[src/rtl/outport_scheduler_pkg.sv]
// outport_scheduler_pkg: shared flit/state encodings and port indices
package outport_scheduler_pkg;
  typedef enum logic [2:0] {FLIT_HEADER = 3'b001, FLIT_BODY = 3'b010, FLIT_TAIL = 3'b100} flit_t;
  typedef enum logic [1:0] {S_IDLE, S_HEADER, S_BODY} state_t;
  localparam int FLIT_W = 3;
  localparam int PORT_L = 0;
  localparam int PORT_N = 1;
  localparam int PORT_E = 2;
  localparam int PORT_W = 3;
  localparam int PORT_S = 4;
endpackage

[src/rtl/outport_scheduler_if.sv]
// outport_scheduler_if: request/flit side and grant/output side of one output port
interface outport_scheduler_if #(parameter int NPORTS = 5, parameter int LEN_W = 12);
  logic [NPORTS-1:0] req;
  logic [3*NPORTS-1:0] flit_type;
  logic [LEN_W*NPORTS-1:0] len;
  logic dcts;
  logic [NPORTS-1:0] grant;
  logic [NPORTS-1:0] sel;
  logic obuf_en;
  logic rts;
  logic err;
  modport master (output req, flit_type, len, dcts, input grant, sel, obuf_en, rts, err);
  modport slave (input req, flit_type, len, dcts, output grant, sel, obuf_en, rts, err);
endinterface

[src/rtl/outport_scheduler_rr_pick.sv]
// rr_pick: round-robin winner search starting just after ptr, with wrap
module rr_pick #(
  parameter int NPORTS = 5,
  parameter int PW = (NPORTS > 1) ? $clog2(NPORTS) : 1
) (
  input  logic [NPORTS-1:0] req_i,
  input  logic [PW-1:0]     ptr_i,
  output logic [NPORTS-1:0] win_o,
  output logic              valid_o
);
  logic [PW:0] sh;
  logic [NPORTS-1:0] rot, first;
  assign sh = {1'b0, ptr_i} + (PW+1)'(1);
  assign rot = NPORTS'({req_i, req_i} >> sh);
  assign first = rot & (~rot + NPORTS'(1));
  assign win_o = NPORTS'(({first, first} << sh) >> NPORTS);
  assign valid_o = |req_i;
endmodule

[src/rtl/outport_scheduler.sv]
// outport_scheduler: wormhole output-port arbiter with packet lock and framing check
module outport_scheduler
  import outport_scheduler_pkg::*;
#(
  parameter int NPORTS = 5,
  parameter int LEN_W = 12
) (
  input logic clk,
  input logic rst,
  outport_scheduler_if.slave io
);
  localparam int PW = (NPORTS > 1) ? $clog2(NPORTS) : 1;
  state_t state_q;
  logic [PW-1:0] ptr_q, win_q, pick_idx_d;
  logic [LEN_W-1:0] cnt_q, pick_len_d;
  logic [NPORTS-1:0] sel_q, pick_d;
  logic pick_v_d, obuf_q, err_q;
  logic [2:0] head_d;
  logic hdr_ok_d, is_tail_d, last_d, xfer_d, end_pkt_d, frame_err_d;
  rr_pick #(.NPORTS(NPORTS), .PW(PW)) u_pick (
    .req_i(io.req), .ptr_i(ptr_q), .win_o(pick_d), .valid_o(pick_v_d)
  );
  // binary index of the one-hot round-robin winner
  always_comb begin
    pick_idx_d = '0;
    for (int i = 0; i < NPORTS; i++) pick_idx_d = pick_d[i] ? PW'(i) : pick_idx_d;
  end
  assign pick_len_d = LEN_W'(io.len >> (LEN_W * pick_idx_d));
  assign head_d = 3'(io.flit_type >> (FLIT_W * win_q));
  assign hdr_ok_d = head_d == FLIT_HEADER;
  assign is_tail_d = head_d == FLIT_TAIL;
  assign last_d = cnt_q == LEN_W'(1);
  assign xfer_d = io.dcts & ~rst & ((state_q == S_BODY) | (state_q == S_HEADER & hdr_ok_d));
  assign end_pkt_d = (state_q == S_HEADER & (~hdr_ok_d | (io.dcts & cnt_q == '0)))
                   | (state_q == S_BODY & io.dcts & (last_d | is_tail_d));
  assign frame_err_d = (state_q == S_HEADER & ~hdr_ok_d)
                     | (state_q == S_BODY & io.dcts & (is_tail_d ^ last_d));
  assign io.grant = xfer_d ? sel_q : '0;
  assign io.sel = rst ? '0 : sel_q;
  assign io.obuf_en = obuf_q & ~rst;
  assign io.rts = obuf_q & ~rst;
  assign io.err = err_q & ~rst;
  // packet FSM: arbitrate in IDLE, then stay locked on the winner until tail or framing error
  always_ff @(posedge clk) begin
    if (rst) begin
      state_q <= S_IDLE;
      ptr_q <= PW'(NPORTS - 1);
      win_q <= '0;
      cnt_q <= '0;
      sel_q <= '0;
      obuf_q <= 1'b0;
      err_q <= 1'b0;
    end else begin
      obuf_q <= xfer_d;
      err_q <= frame_err_d;
      if (state_q == S_IDLE && pick_v_d) begin
        state_q <= S_HEADER;
        win_q <= pick_idx_d;
        sel_q <= pick_d;
        cnt_q <= pick_len_d;
      end else if (end_pkt_d) begin
        state_q <= S_IDLE;
        ptr_q <= win_q;
        sel_q <= '0;
        cnt_q <= '0;
      end else if (xfer_d) begin
        state_q <= S_BODY;
        cnt_q <= (state_q == S_BODY) ? cnt_q - LEN_W'(1) : cnt_q;
      end
    end
  end
endmodule

[src/flat_wrapper.sv]
// flat-port wrapper written by rule: the top's interface ports become plain ports
module outport_scheduler_flat import outport_scheduler_pkg::*;
#(
  parameter int NPORTS = 5,
  parameter int LEN_W = 12
)
  (clk, rst, io_req, io_flit_type, io_len, io_dcts, io_grant, io_sel, io_obuf_en, io_rts, io_err);
  outport_scheduler_if #(.NPORTS(NPORTS), .LEN_W(LEN_W)) io_i ();
  input logic clk;
  input logic rst;
  input wire logic [$bits(io_i.req)-1:0] io_req;
  input wire logic [$bits(io_i.flit_type)-1:0] io_flit_type;
  input wire logic [$bits(io_i.len)-1:0] io_len;
  input wire logic [$bits(io_i.dcts)-1:0] io_dcts;
  output wire logic [$bits(io_i.grant)-1:0] io_grant;
  output wire logic [$bits(io_i.sel)-1:0] io_sel;
  output wire logic [$bits(io_i.obuf_en)-1:0] io_obuf_en;
  output wire logic [$bits(io_i.rts)-1:0] io_rts;
  output wire logic [$bits(io_i.err)-1:0] io_err;
  assign io_i.req = io_req;
  assign io_i.flit_type = io_flit_type;
  assign io_i.len = io_len;
  assign io_i.dcts = io_dcts;
  assign io_grant = io_i.grant;
  assign io_sel = io_i.sel;
  assign io_obuf_en = io_i.obuf_en;
  assign io_rts = io_i.rts;
  assign io_err = io_i.err;
  outport_scheduler #(.NPORTS(NPORTS), .LEN_W(LEN_W)) u_core (.clk(clk), .rst(rst), .io(io_i));
endmodule
[config.mk]
export PLATFORM = asap7
export DESIGN_NAME = outport_scheduler_flat
export DESIGN_NICKNAME = d
export VERILOG_FILES = /design/src/rtl/outport_scheduler_pkg.sv /design/src/rtl/outport_scheduler_if.sv /design/src/rtl/outport_scheduler_rr_pick.sv /design/src/rtl/outport_scheduler.sv /design/src/flat_wrapper.sv
export SDC_FILE = /design/constraint.sdc
export NUM_CORES = 1
export LEC_CHECK = 0
export BUFFER_PORTS_ARGS = -buffer_cell BUFx4_ASAP7_75t_R
export CORE_MARGIN = 1
export CORE_UTILIZATION = 45
export CORNER = BC
export CTS_CLUSTER_SIZE = 10
export DETAILED_ROUTE_END_ITERATION = 10
export GPL_TIMING_DRIVEN = 0
export PLACE_DENSITY = 0.71
export SYNTH_ARGS = -nofsm -noshare
export SYNTH_HDL_FRONTEND = slang
export SYNTH_SLANG_ARGS = --single-unit
[constraint.sdc]
# times in ps, capacitances in fF
create_clock -name clk -period 790 [get_ports clk]
set_input_delay 237 -clock clk [delete_from_list [all_inputs] [get_ports clk]]
set_output_delay 237 -clock clk [all_outputs]
set_load 5 [all_outputs]
======== Yosys cells after proc, flatten, opt, wreduce, memory -nomap -nowiden ========
Index checks and enable logic that the tools add are counted.
word-level totals
  register bits ........................... 27
  bits of input ports ..................... 83
  output and inout port bits .............. 13
  bits in latches ......................... 0
  memories kept ........................... 0
  logic and storage cells ................. 69
  bits in writable memories ............... 0
  memory bits (read-only) ................. 0
operators by class
  add/subtract/negate cells ............... 3
  eq/ne operators ......................... 5
  bitwise logic cells ..................... 22
  multiply operators ...................... 2
  magnitude comparators ................... 0
  divide/modulo/power cells ............... 0
  mux-type cells .......................... 15
  shift operators ......................... 4
  reduce and logical (&&, ||, !) cells .... 10
operators with widths
  kind                                                   count
  >> shifter 60 x 7 -> 12 bit                            1
  2-to-1 mux 12 bit                                      4
  2-to-1 mux 5 bit                                       4
  >> shifter 15 x 5 -> 3 bit                             1
  equality test 12 x 1 -> 1 bit (second input constant)  1
  logical NOT 12 bit                                     1
  subtractor 12 x 1 -> 12 bit (second input constant)    1
  bitwise AND 1 bit                                      11
  multiplier 2 x 3 -> 5 bit (first input constant)       2
  << shifter 10 x 4 -> 10 bit                            1
  >> shifter 10 x 4 -> 5 bit                             1
  2-to-1 mux 3 bit                                       3
  nonzero test 3 bit                                     2
  adder 5 x 1 -> 5 bit (second input constant)           1
  bitwise AND 5 bit                                      1
  NOT 5 bit                                              1
  OR 1 bit                                               5
  OR reduction 5 bit                                     1
  adder 3 x 1 -> 4 bit (second input constant)           1
  2-to-1 mux 1 bit                                       4
  AND reduction 2 bit                                    2
  equality test 3 x 1 -> 1 bit (second input constant)   1
  equality test 3 bit (second input constant)            1
  NOT 1 bit                                              3
  other kinds (7)                                        7

======== Longest topological paths before layout ========
Gate-level depths: netlist (run 1).
  depth after elaboration ................. 13
  depth in mapped cells ................... 15
  depth with buffers taken out ............ 11

======== Hierarchy ========
Synthesis (run 1) repeated with hierarchy kept, for this count alone.
second synthesis, totals
  cell total of the unflattened synthesis .. 432
  area total of the unflattened synthesis .. 47.414 sq um
modules (own cells, without submodules)
  module             cells each  sequential area each (sq um)  area an instance (sq um)  times used
  outport_scheduler  321         7.873                         35.838                    1
  rr_pick            111         0.000                         11.577                    1

======== Worst setup path after synthesis (run 1) ========
Ideal clock, no wire load.
  path kind ............................... input to output
  start point ............................. in io_flit_type[6]
  end point ............................... out io_grant[0]
  data arrival time ....................... 402.0 ps
  setup slack ............................. 151.0 ps
  buffers on the path ..................... 1
  stages .................................. 9
  path through ............................ AND2x2 > AO21x1 > AO21x1 > OA211x2 > OA211x2 > NAND2x1 > AO21x1 > BUFx2 > NOR2x1
between the ends
  longest elaborated chain between the ends .. 6
ends and longest elaborated chain
  element                       line                     source
  start, declared               flat_wrapper.sv:12       input wire logic [$bits(io_i.flit_type)-1:0] io_flit_type;
  >> shifter 15 x 5 -> 3 bit    outport_scheduler.sv:29  assign head_d = 3'(io.flit_type >> (FLIT_W * win_q));
  equality test 3 x 1 -> 1 bit  outport_scheduler.sv:30  assign hdr_ok_d = head_d == FLIT_HEADER;
  bitwise AND 1 bit             outport_scheduler.sv:33  assign xfer_d = io.dcts & ~rst & ((state_q == S_BODY) | (state_q == S_HEADER & hdr_ok_d));
  OR 1 bit                      outport_scheduler.sv:33
  bitwise AND 1 bit             outport_scheduler.sv:33
  2-to-1 mux 5 bit              outport_scheduler.sv:38  assign io.grant = xfer_d ? sel_q : '0;
  end, declared                 flat_wrapper.sv:15       output wire logic [$bits(io_i.grant)-1:0] io_grant;
Every way passes these cells.

======== Final worst setup path (run 1) ========
  start point ............................. in io_flit_type[6]
  end point ............................... out io_grant[3]
Same word-level chain as after synthesis.

==> results of run 1 <==
-- through the flow --
| step | setup slack [ps] | area [um2] | cells | utilization, % |
|---|---|---|---|---|
| 2_1_floorplan | 151 | 46.2 | 406 | - |
| 3_3_place_gp | 116 | 58.0 | 574 | 57.5 |
| 3_5_place_dp | 115 | 58.0 | 574 | 57.5 |
| 4_1_cts | 115 | 58.7 | 578 | 58.1 |
| 5_1_grt | 109 | 58.7 | 578 | 58.1 |
| 6_report | 114 | 58.7 | 578 | 58.1 |
-- cells by family after synthesis --
| family | Yosys count | share of synthesized area, % |
|---|---|---|
| AOI/OAI and AO/OA | 147 | 38.8 |
| xor gates and xnor gates | 8 | 2.77 |
| buffers and inverters | 58 | 8.29 |
| DFF | 27 | 17.0 |
| and+or+nand+nor | 166 | 33.1 |
-- routing by layer --
layer,routed length (um),vias to the layer above,GRT usage [%]
M2,456,2258,22.6
M4,100,72,1.45
M5,67,0,3.47
M7,0,-,0
M1,-,1696,-
M6,0,0,0
M3,615,300,21.5
-- sequential cells by signal, summed over array words and instances (netlist names) --
register / count
u_core.sel_q: 5
u_core.ptr_q: 3
u_core.cnt_q: 12
u_core.err_q: 1
u_core.state_q: 2
u_core.obuf_q: 1
u_core.win_q: 3
-- cell type report --
| class | instances | area, um2 |
|---|---|---|
| Clock buffer | 4 | 0.656 |
| Timing Repair Buffer | 94 | 9.59 |
| Multi-Input combinational cell | 321 | 34.5 |
| Inverter | 30 | 1.36 |
| Sequential cell | 27 | 7.87 |
| Fill cell | 574 | 42.2 |
| Buffer | 28 | 2.48 |
| Tap cell | 74 | 2.16 |
-- worst max-delay path: stages --
cell	delay [ps]
BUFx4	16
AND2x2	13
AO21x1	15
AO21x1	14
OA211x2	28
OA211x2	30
NAND2x1	13
AO21x1	15
BUFx2	22
NOR2x1	10
BUFx4	23
-- final timing paths --
kind,cells past startpoint,to,from
worst max-delay path,11,io_grant[3],io_flit_type[6]
worst max register to register,13,u_core.cnt_q[10],u_core.ptr_q[1]
worst min-delay path,1,u_core.sel_q[3],u_core.sel_q[3]
worst min register to register,1,u_core.sel_q[3],u_core.sel_q[3]
-- placed cells by master (no fill, tap or decap), types with 4 or more instances in the layout --
cell type  synthesis  layout
AOI22x1            5       5
AND2x2            53      53
XNOR2x2            8       8
AO221x1           14      14
OAI21x1            6       6
OR4x1              4       4
AO32x1             9       9
DFFHQNx1          27      27
OA31x2             4       4
AO22x1             4       4
OA211x2           36      36
BUFx2             16      19
INVx1             28      28
BUFx4              0      94
AND4x1             5       5
BUFx6f             4       4
OA21x2            10      10
NOR2x1            21      21
AO21x1            34      34
AND3x1            16      16
OR3x1             21      21
OAI22x1            7       7
BUFx3              7       7
NAND2x1           30      30
AOI21x1            6       6
AOI211x1           4       4
==> metrics.yaml, run 1 <==
outcome:
  status: "completed"
worst_setup_path:
  cp.required_ps: 553
  arrival_ps: 439
  worstSetupStartpointType: "input port"
  end_kind: "output port"
  r2r_slack_ps: 427
  crit_fanout: 6
  path_class: "in2out"
timing:
  post-route-min-period_ps: 676
  skew_ps: 4.10
  tightest_slew_ps: 59.3
  fmax_ghz: 1.48
  period_share_pct: 85.5
  slew_viol_final: 0
  hold_ws_ps: 43.1
  relSlewSlack_pct: 81.5
  hold_viol_final: 0
  tns_ps: 0
  rsz0062_at_grt: "false"
  setup_viol: 0
synth:
  synth_nets: 489
  postSynthCellCount: 406
  yosysWarnings: 1
  yosysSeqAreaShare_pct: 17.0
  ys_seq_elements: 27
  syn_avg_cell_area_um2: 0.114
  netlist.area_leader.share_pct: 17.0
  synth_common_cells: "AND2x2, OA211x2, AO21x1"
  yosysMostFrequentCell: "AND2x2"
  async_flop_share_pct: 0
  yosysTopAreaCell: "DFFHQNx1"
  synth_cell_type_count: 41
  ys.flop_type: "DFFHQNx1"
  synth_area_leaders: "DFFHQNx1, AND2x2, OA211x2"
  syn_area_um2: 46.2
detailed_routing:
  drt-initial-drc-count: 99
  routedWlPerCell_um: 2.14
  route.vias.total: 4326
  drc: 0
  drt_first_pass_iters: 4
  vias_per_cell: 7.48
  wl_um: 1240
  ant_nets: 0
global_route:
  grt_max_degree: 17
  grt_pass1_wl_um: 1980
  first_global_vias: 4104
  track_usage_pct: 10.1
  grt_overflow: 0
clocking:
  clk_latency_ps: 40
  path_clk_slew_ps: 37
  cts_max_path_buffers: 2
  cts_tree: "built"
  cts-htree-levels: 1
  postCtsSetupRepairBufs: 0
  cts_resized: 0
  cts_made_buffers: 3
  cts.sinks: 27
  hold_buffers: 0
  cts-root-buf: "BUFx2"
cells_and_area:
  diodes: 0
  finalNetCount: 588
  syn2layout_area_growth_pct: 26.8
  drive_above_1_share_pct: 50.2
floorplan:
  initial_core_util_pct: 45.8
  die-width_um: 12.1
  top_level_ports: 96
  core_um2: 101
  rows: 37
  die_h_um: 12.1
  dieArea_um2: 147
placement:
  gp_congestion: 0.556
  dpl.hpwl_um: 1030
  io_buffers: 94
run:
  maxCapViolCount: 0
min_path:
  hp-class: "reg2reg"
Power of run 1 is not shown: default switching activity piles up to over one toggle a cycle in this logic, so the estimate is an artifact.
==> inputs of run 2 (changes only) <==
--- a/config.mk
+++ b/config.mk
@@ -7,12 +7,14 @@
 export LEC_CHECK = 0
 export BUFFER_PORTS_ARGS = -buffer_cell BUFx4_ASAP7_75t_R
 export CORE_MARGIN = 1
-export CORE_UTILIZATION = 45
+export CORE_UTILIZATION = 50
 export CORNER = BC
 export CTS_CLUSTER_SIZE = 10
 export DETAILED_ROUTE_END_ITERATION = 10
 export GPL_TIMING_DRIVEN = 0
-export PLACE_DENSITY = 0.71
+export PLACE_DENSITY = 0.8
 export SYNTH_ARGS = -nofsm -noshare
 export SYNTH_HDL_FRONTEND = slang
+export SYNTH_HIERARCHICAL = 1
+export SYNTH_MINIMUM_KEEP_SIZE = 0
 export SYNTH_SLANG_ARGS = --single-unit
==> constraint.sdc (replaced) <==
# times in ps, capacitances in fF
create_clock -name clk -period 620 [get_ports clk]
set_input_delay 186 -clock clk [delete_from_list [all_inputs] [get_ports clk]]
set_output_delay 186 -clock clk [all_outputs]
set_load 5 [all_outputs]
==> run 2 against run 1 <==
Net effect:
- first-iteration DRC count increased by 12%
- final cell count increased by 3.8%
- flip-flop and latch count unchanged
- highest routed layer unchanged
- die area decreased by 6.5%
- non-clock buffer count decreased by 2
- worst hold slack got worse by 0.29 ps
==> metrics.yaml, run 2 <==
outcome:
  status: "completed"  # unchanged
floorplan:
  die_h_um: 11.7  # was 12.1 um
  initial_core_util_pct: 51.9  # was 45.8%
  top_level_ports: 96  # unchanged
  rows: 35  # was 37
  die-width_um: 11.7  # was 12.1 um
  dieArea_um2: 138  # was 147 um2
  core_um2: 91.3  # was 101 um2
clocking:
  cts-root-buf: "BUFx2"  # unchanged
  cts_made_buffers: 3  # unchanged
  clk_latency_ps: 43  # was 40 ps
  postCtsSetupRepairBufs: 0  # unchanged
  cts.sinks: 27  # unchanged
  cts_tree: "built"  # unchanged
  cts-htree-levels: 1  # unchanged
  hold_buffers: 0  # unchanged
  path_clk_slew_ps: 42  # was 37 ps
  cts_max_path_buffers: 2  # unchanged
  cts_resized: 0  # unchanged
global_route:
  track_usage_pct: 10.9  # was 10.1%
  grt_overflow: 0  # unchanged
  grt_pass1_wl_um: 2000  # was 1980 um
  first_global_vias: 4317  # was 4104
  grt_max_degree: 18  # was 17
placement:
  gp_congestion: 0.583  # was 0.556
  io_buffers: 94  # unchanged
  dpl.hpwl_um: 1010  # was 1030 um
  place_area_um2: 59.0  # was 58.0 um2
cells_and_area:
  final_common_cell: "BUFx4"  # unchanged
  largest_reg_flops: 12  # unchanged
  diodes: 0  # unchanged
  top_regs: "u_core/cnt_q (12), u_core/sel_q (5)"  # was u_core.cnt_q (12), u_core.sel_q (5)
  syn2layout_area_growth_pct: 25.2  # was 26.8%
  layout_common_cells: "BUFx4, INVx1, AO21x1, AND2x2, OA211x2"  # was BUFx4, AND2x2, OA211x2, AO21x1, NAND2x1
  drive_above_1_share_pct: 47.0  # was 50.2%
  finalNetCount: 614  # was 588
  largest_register: "u_core/cnt_q"  # was u_core.cnt_q
  fin_area_um2: 59.4  # was 58.7 um2
detailed_routing:
  wl_um: 1250  # was 1240 um
  routed-wl-m3_um: 580  # was 615 um
  m2Wirelength_um: 434  # was 456 um
  routedWlPerCell_um: 2.09  # was 2.14 um
  vias_per_cell: 7.69  # was 7.48
  drc: 0  # unchanged
  route.vias.total: 4616  # was 4326
  m4WireLength_um: 181  # was 100 um
  drt_first_pass_iters: 4  # unchanged
  drt-initial-drc-count: 111  # was 99
  ant_nets: 0  # unchanged
worst_setup_path:
  crit_fanout: 6  # unchanged
  arrival_ps: 382  # was 439 ps
  crit_chain: "BUFx4, OR3x1, OA211x2, OA21x2, OR5x1, AO21x1, BUFx2, NOR2x1, BUFx4"  # was BUFx4, AND2x2, AO21x1, AO21x1, OA211x2, OA211x2, NAND2x1, AO21x1, BUFx2, NOR2x1, BUFx4
  worst-r2r-cell-count: 17  # was 13
  r2r_slack_ps: 161  # was 427 ps
  path_class: "in2out"  # unchanged
  end_kind: "output port"  # unchanged
  cpPeakStageDelay_ps: 40  # was 30 ps
  worstSetupStartpointType: "input port"  # unchanged
  crit_path_frequent_cell: "BUFx4"  # was AO21x1
  slowest_stage: "OR5x1"  # was OA211x2
  cp.required_ps: 434  # was 553 ps
synth:
  yosysWarnings: 34  # was 1
  ys_seq_elements: 27  # unchanged
  yosysMostFrequentCell: "INVx1"  # was AND2x2
  synth_area_leaders: "DFFHQNx1, OA211x2, AO21x1"  # was DFFHQNx1, AND2x2, OA211x2
  syn_avg_cell_area_um2: 0.110  # was 0.114 um2
  ys.flop_type: "DFFHQNx1"  # unchanged
  postSynthCellCount: 432  # was 406
  async_flop_share_pct: 0  # unchanged
  synth_cell_type_count: 41  # unchanged
  synth_nets: 515  # was 489
  synth_common_cells: "INVx1, AO21x1, AND2x2"  # was AND2x2, OA211x2, AO21x1
  netlist.area_leader.share_pct: 16.6  # was 17.0%
  syn_area_um2: 47.4  # was 46.2 um2
  yosysTopAreaCell: "DFFHQNx1"  # unchanged
  yosysSeqAreaShare_pct: 16.6  # was 17.0%
timing:
  fmax_ghz: 1.76
  rsz0062_at_grt: "false"  # unchanged
  hold_ws_ps: 42.8  # was 43.1 ps
  post-route-min-period_ps: 568
  hold_viol_final: 0  # unchanged
  slew_viol_final: 0  # unchanged
  tns_ps: 0  # unchanged
  relSlewSlack_pct: 81.0  # was 81.5%
  period_share_pct: 91.7
  skew_ps: 6.27  # was 4.10 ps
  tightest_slew_ps: 60.7  # was 59.3 ps
  setup_viol: 0  # unchanged
pwr:
  ir_drop_mv: 4.08
  power_uw: 1090
  p_leak_uw: 0.0390
  powerDensity_mw_per_mm2: 18300
min_path:
  hp-class: "reg2reg"  # unchanged
  min_path_cells: 1  # unchanged
run:
  maxCapViolCount: 0  # unchanged
run 2: metal layers:
layer / up-vias / track usage (%) / share of wire (%)
M1: 1803 / - / -
M2: 2397 / 25.3 / 35
M3: 369 / 21.4 / 46
M4: 47 / 3.36 / 14
M5: 0 / 2.93 / 4.5
M6: 0 / 0 / 0
M7: - / 0 / 0
run 2: logic make-up after synthesis:
logic type | after synthesis | share of synthesized area (%)
AND/OR/NAND/NOR | 168 | 32.7
XOR/XNOR | 3 | 1.01
buffers and inverters | 70 | 9.29
flip-flops | 27 | 16.6
AO/OA/AOI/OAI | 164 | 40.4
run 2: worst max-delay path: cells and delay by family:
family | cells | cell delay [ps]
compound gates | 3 | 63
buf+inv | 3 | 60
simple gates | 3 | 70
run 2: path summary, 6_finish.rpt:
check | from | end
hold reg to reg | u_core/ptr_q[1] | u_core/ptr_q[1]
hold / removal | u_core/ptr_q[1] | u_core/ptr_q[1]
setup reg to reg | u_core/ptr_q[1] | u_core/cnt_q[11]
setup / recovery | io_flit_type[8] | io_grant[0]
run 2: through the flow:
stage / instances / setup slack [ps] / util (%)
floorplan: 432 / 83.8 / -
global placement: 596 / 40.0 / 64.6
detailed placement: 596 / 38.6 / 64.6
CTS: 600 / 52.2 / 65.0
global route: 600 / 48.2 / 65.0
finish: 600 / 51.7 / 65.0
run 2: area by class of cell:
cell class                 count  area, um2
clock buffer                   3      0.219
buffer                        26       2.41
sequential                    27       7.87
clock inverter                 1      0.117
fill                         546       32.0
inverter                      44       2.00
timing repair buffer          94       9.59
multi-input combinational    335       35.1
tap                           70       2.04
run 2: report_power, final:
group	internal [uW]	switching [uW]
logic	461	466
clock network	8.43	23.5
registers	109	22.0
(Power assumes the default switching activity.)
==> inputs of run 3 (changes only) <==
--- a/config.mk
+++ b/config.mk
@@ -7,14 +7,13 @@
 export LEC_CHECK = 0
 export BUFFER_PORTS_ARGS = -buffer_cell BUFx4_ASAP7_75t_R
 export CORE_MARGIN = 1
-export CORE_UTILIZATION = 50
+export CORE_UTILIZATION = 59
 export CORNER = BC
 export CTS_CLUSTER_SIZE = 10
 export DETAILED_ROUTE_END_ITERATION = 10
 export GPL_TIMING_DRIVEN = 0
-export PLACE_DENSITY = 0.8
+export PLACE_DENSITY = 0.88
+export SKIP_LAST_GASP = 1
 export SYNTH_ARGS = -nofsm -noshare
 export SYNTH_HDL_FRONTEND = slang
-export SYNTH_HIERARCHICAL = 1
-export SYNTH_MINIMUM_KEEP_SIZE = 0
 export SYNTH_SLANG_ARGS = --single-unit
==> constraint.sdc (replaced) <==
# times in ps, capacitances in fF
create_clock -name clk -period 670 [get_ports clk]
set_input_delay 201 -clock clk [delete_from_list [all_inputs] [get_ports clk]]
set_output_delay 201 -clock clk [all_outputs]
set_load 5 [all_outputs]
==> run 3 against run 2 <==
Net effect:
- non-clock buffer count increased by 2
- routed wire length is 1.5% lower
- critical path depth is 2 higher
- critical endpoint is now io_grant[1]
- utilization is 12 points higher
- worst setup slack improved by 13 ps
- global-route usage up 1.6 points
- final cell count is 5.3% lower
- sequential share of layout area is 0.23 points higher
- clock skew fell by 0.95 ps
==> metrics.yaml, run 3 (same netlist as run 1, synthesis figures left out) <==
outcome:
  status: "completed"  # unchanged
timing:
  post-route-min-period_ps: 605
  skew_ps: 5.32  # was 6.27 ps
  period_share_pct: 90.3
  rsz0062_at_grt: "false"  # unchanged
  tns_ps: 0  # unchanged
  setup_viol: 0  # unchanged
  tightest_slew_ps: 59.7  # was 60.7 ps
  fmax_ghz: 1.65
  hold_viol_final: 0  # unchanged
  relSlewSlack_pct: 81.3  # was 81.0%
  slew_viol_final: 0  # unchanged
global_route:
  first_global_vias: 4174  # was 4317
  track_usage_pct: 12.5  # was 10.9%
  grt_max_degree: 17  # was 18
  grt_pass1_wl_um: 1950  # was 2000 um
  grt_overflow: 0  # unchanged
floorplan:
  top_level_ports: 96  # unchanged
  die_h_um: 10.9  # was 11.7 um
  dieArea_um2: 118  # was 138 um2
  rows: 32  # was 35
  initial_core_util_pct: 60.8  # was 51.9%
  die-width_um: 10.9  # was 11.7 um
  core_um2: 76.0  # was 91.3 um2
worst_setup_path:
  crit_fanout: 6  # unchanged
  path_class: "in2out"  # unchanged
  slowest_stage: "OA211x2"  # was OR5x1
  worst-r2r-cell-count: 13  # was 17
  crit_path_frequent_cell: "AO21x1"  # was BUFx4
  worstSetupStartpointType: "input port"  # unchanged
  cp.required_ps: 469  # was 434 ps
  r2r_start: "u_core.ptr_q[1]"  # was u_core/ptr_q[1]
  crit_chain: "BUFx4, AND2x2, AO21x1, AO21x1, OA211x2, OA211x2, NAND2x1, AO21x1, BUFx2, NOR2x1, BUFx4"  # was BUFx4, OR3x1, OA211x2, OA21x2, OR5x1, AO21x1, BUFx2, NOR2x1, BUFx4
  arrival_ps: 404  # was 382 ps
  cp-startpoint: "io_flit_type[6]"  # was io_flit_type[8]
  end_kind: "output port"  # unchanged
  cpPeakStageDelay_ps: 30  # was 40 ps
clocking:
  cts.sinks: 27  # unchanged
  cts-root-buf: "BUFx2"  # unchanged
  cts_made_buffers: 3  # unchanged
  hold_buffers: 0  # unchanged
  postCtsSetupRepairBufs: 0  # unchanged
  path_clk_slew_ps: 40  # was 42 ps
  cts_resized: 0  # unchanged
  clk_latency_ps: 42  # was 43 ps
  cts_tree: "built"  # unchanged
  cts_max_path_buffers: 2  # unchanged
  cts-htree-levels: 1  # unchanged
placement:
  io_buffers: 94  # unchanged
  dpl.hpwl_um: 1020  # was 1010 um
  gp_congestion: 0.583  # about the same
detailed_routing:
  topRoutingLayerUsed: "M6"  # was M5
  ant_nets: 0  # unchanged
  vias_per_cell: 7.81  # was 7.69
  routedWlPerCell_um: 2.17  # was 2.09 um
  drt-initial-drc-count: 119  # was 111
  m2Wirelength_um: 404  # was 434 um
  m4WireLength_um: 123  # was 181 um
  routed-wl-m3_um: 624  # was 580 um
  wl_um: 1230  # was 1250 um
  drc: 0  # unchanged
  drt_first_pass_iters: 4  # unchanged
  route.vias.total: 4438  # was 4616
cells_and_area:
  syn2layout_area_growth_pct: 26.2  # was 25.2%
  finalNetCount: 588  # was 614
  fillers: 428  # was 546
  largest_register: "u_core.cnt_q"  # was u_core/cnt_q
  top_regs: "u_core.cnt_q (12), u_core.sel_q (5)"  # was u_core/cnt_q (12), u_core/sel_q (5)
  final_common_cell: "BUFx4"  # unchanged
  diodes: 0  # unchanged
  multiInputGateArea_um2: 34.5  # was 35.1 um2
  drive_above_1_share_pct: 50.2  # was 47.0%
  register_area_um2: 7.87  # unchanged
  largest_reg_flops: 12  # unchanged
  layout_common_cells: "BUFx4, AND2x2, OA211x2, AO21x1, NAND2x1"  # was BUFx4, INVx1, AO21x1, AND2x2, OA211x2
run:
  maxCapViolCount: 0  # unchanged
min_path:
  min-delay-start: "u_core.sel_q[3]"  # was u_core/ptr_q[1]
  min_path_cells: 1  # unchanged
  hp-class: "reg2reg"  # unchanged
## run 3: changes by cell type in the layout (fill, tap and decap cells not counted), moves of 6 or more
cell / before / now
AND4x1: 15 / 5
AO221x1: 3 / 14
NAND2x1: 17 / 30
OAI21x1: 12 / 6
AND2x2: 35 / 53
NOR2x1: 27 / 21
OR4x1: 11 / 4
OR2x2: 9 / 3
INVx1: 40 / 28
AO22x1: 10 / 4
OA21x2: 25 / 10
## run 3: area by class of cell
type | count | share of cell area (%)
Sequential cell | 27 | 13.5
Multi-Input combinational cell | 321 | 59.2
Clock buffer | 4 | 1.12
Tap cell | 64 | 3.20
Inverter | 30 | 2.32
Buffer | 28 | 4.25
Timing Repair Buffer | 94 | 16.4
## run 3: stage by stage
stage	setup slack (ps)	utilization, %	area (um2)	std cells	hold WS, ps
after floorplan	103	-	46.2	406	39.3
after global placement	67.4	75.9	57.7	564	40.5
after detailed placement	66.1	75.9	57.7	564	40.7
after CTS	66.1	76.7	58.4	568	43.5
after global routing	58.8	76.7	58.4	568	45.5
final	65.0	76.7	58.4	568	43.5
## run 3: final timing paths
| path | endpoint | slack (ps) |
|---|---|---|
| max | io_grant[1] | 65 |
| min | u_core.sel_q[3] | 44 |
| max reg2reg | u_core.cnt_q[9] | 304 |
| min reg2reg | u_core.sel_q[3] | 44 |
## run 3: metal layers
layer | global-route usage, % | up-vias
M2 | 26.5 | 2309
M1 | - | 1696
M6 | 0 | 0
M7 | 0 | -
M5 | 5.45 | 2
M4 | 1.60 | 89
M3 | 26.8 | 342
## run 3: critical path: cells and delay by family
family / cells / cell delay [ps]
AOI/OAI and AO/OA: 5 / 102
buffers and inverters: 3 / 60
and+or+nand+nor: 3 / 36
Power of run 3 is left out for the same reason.
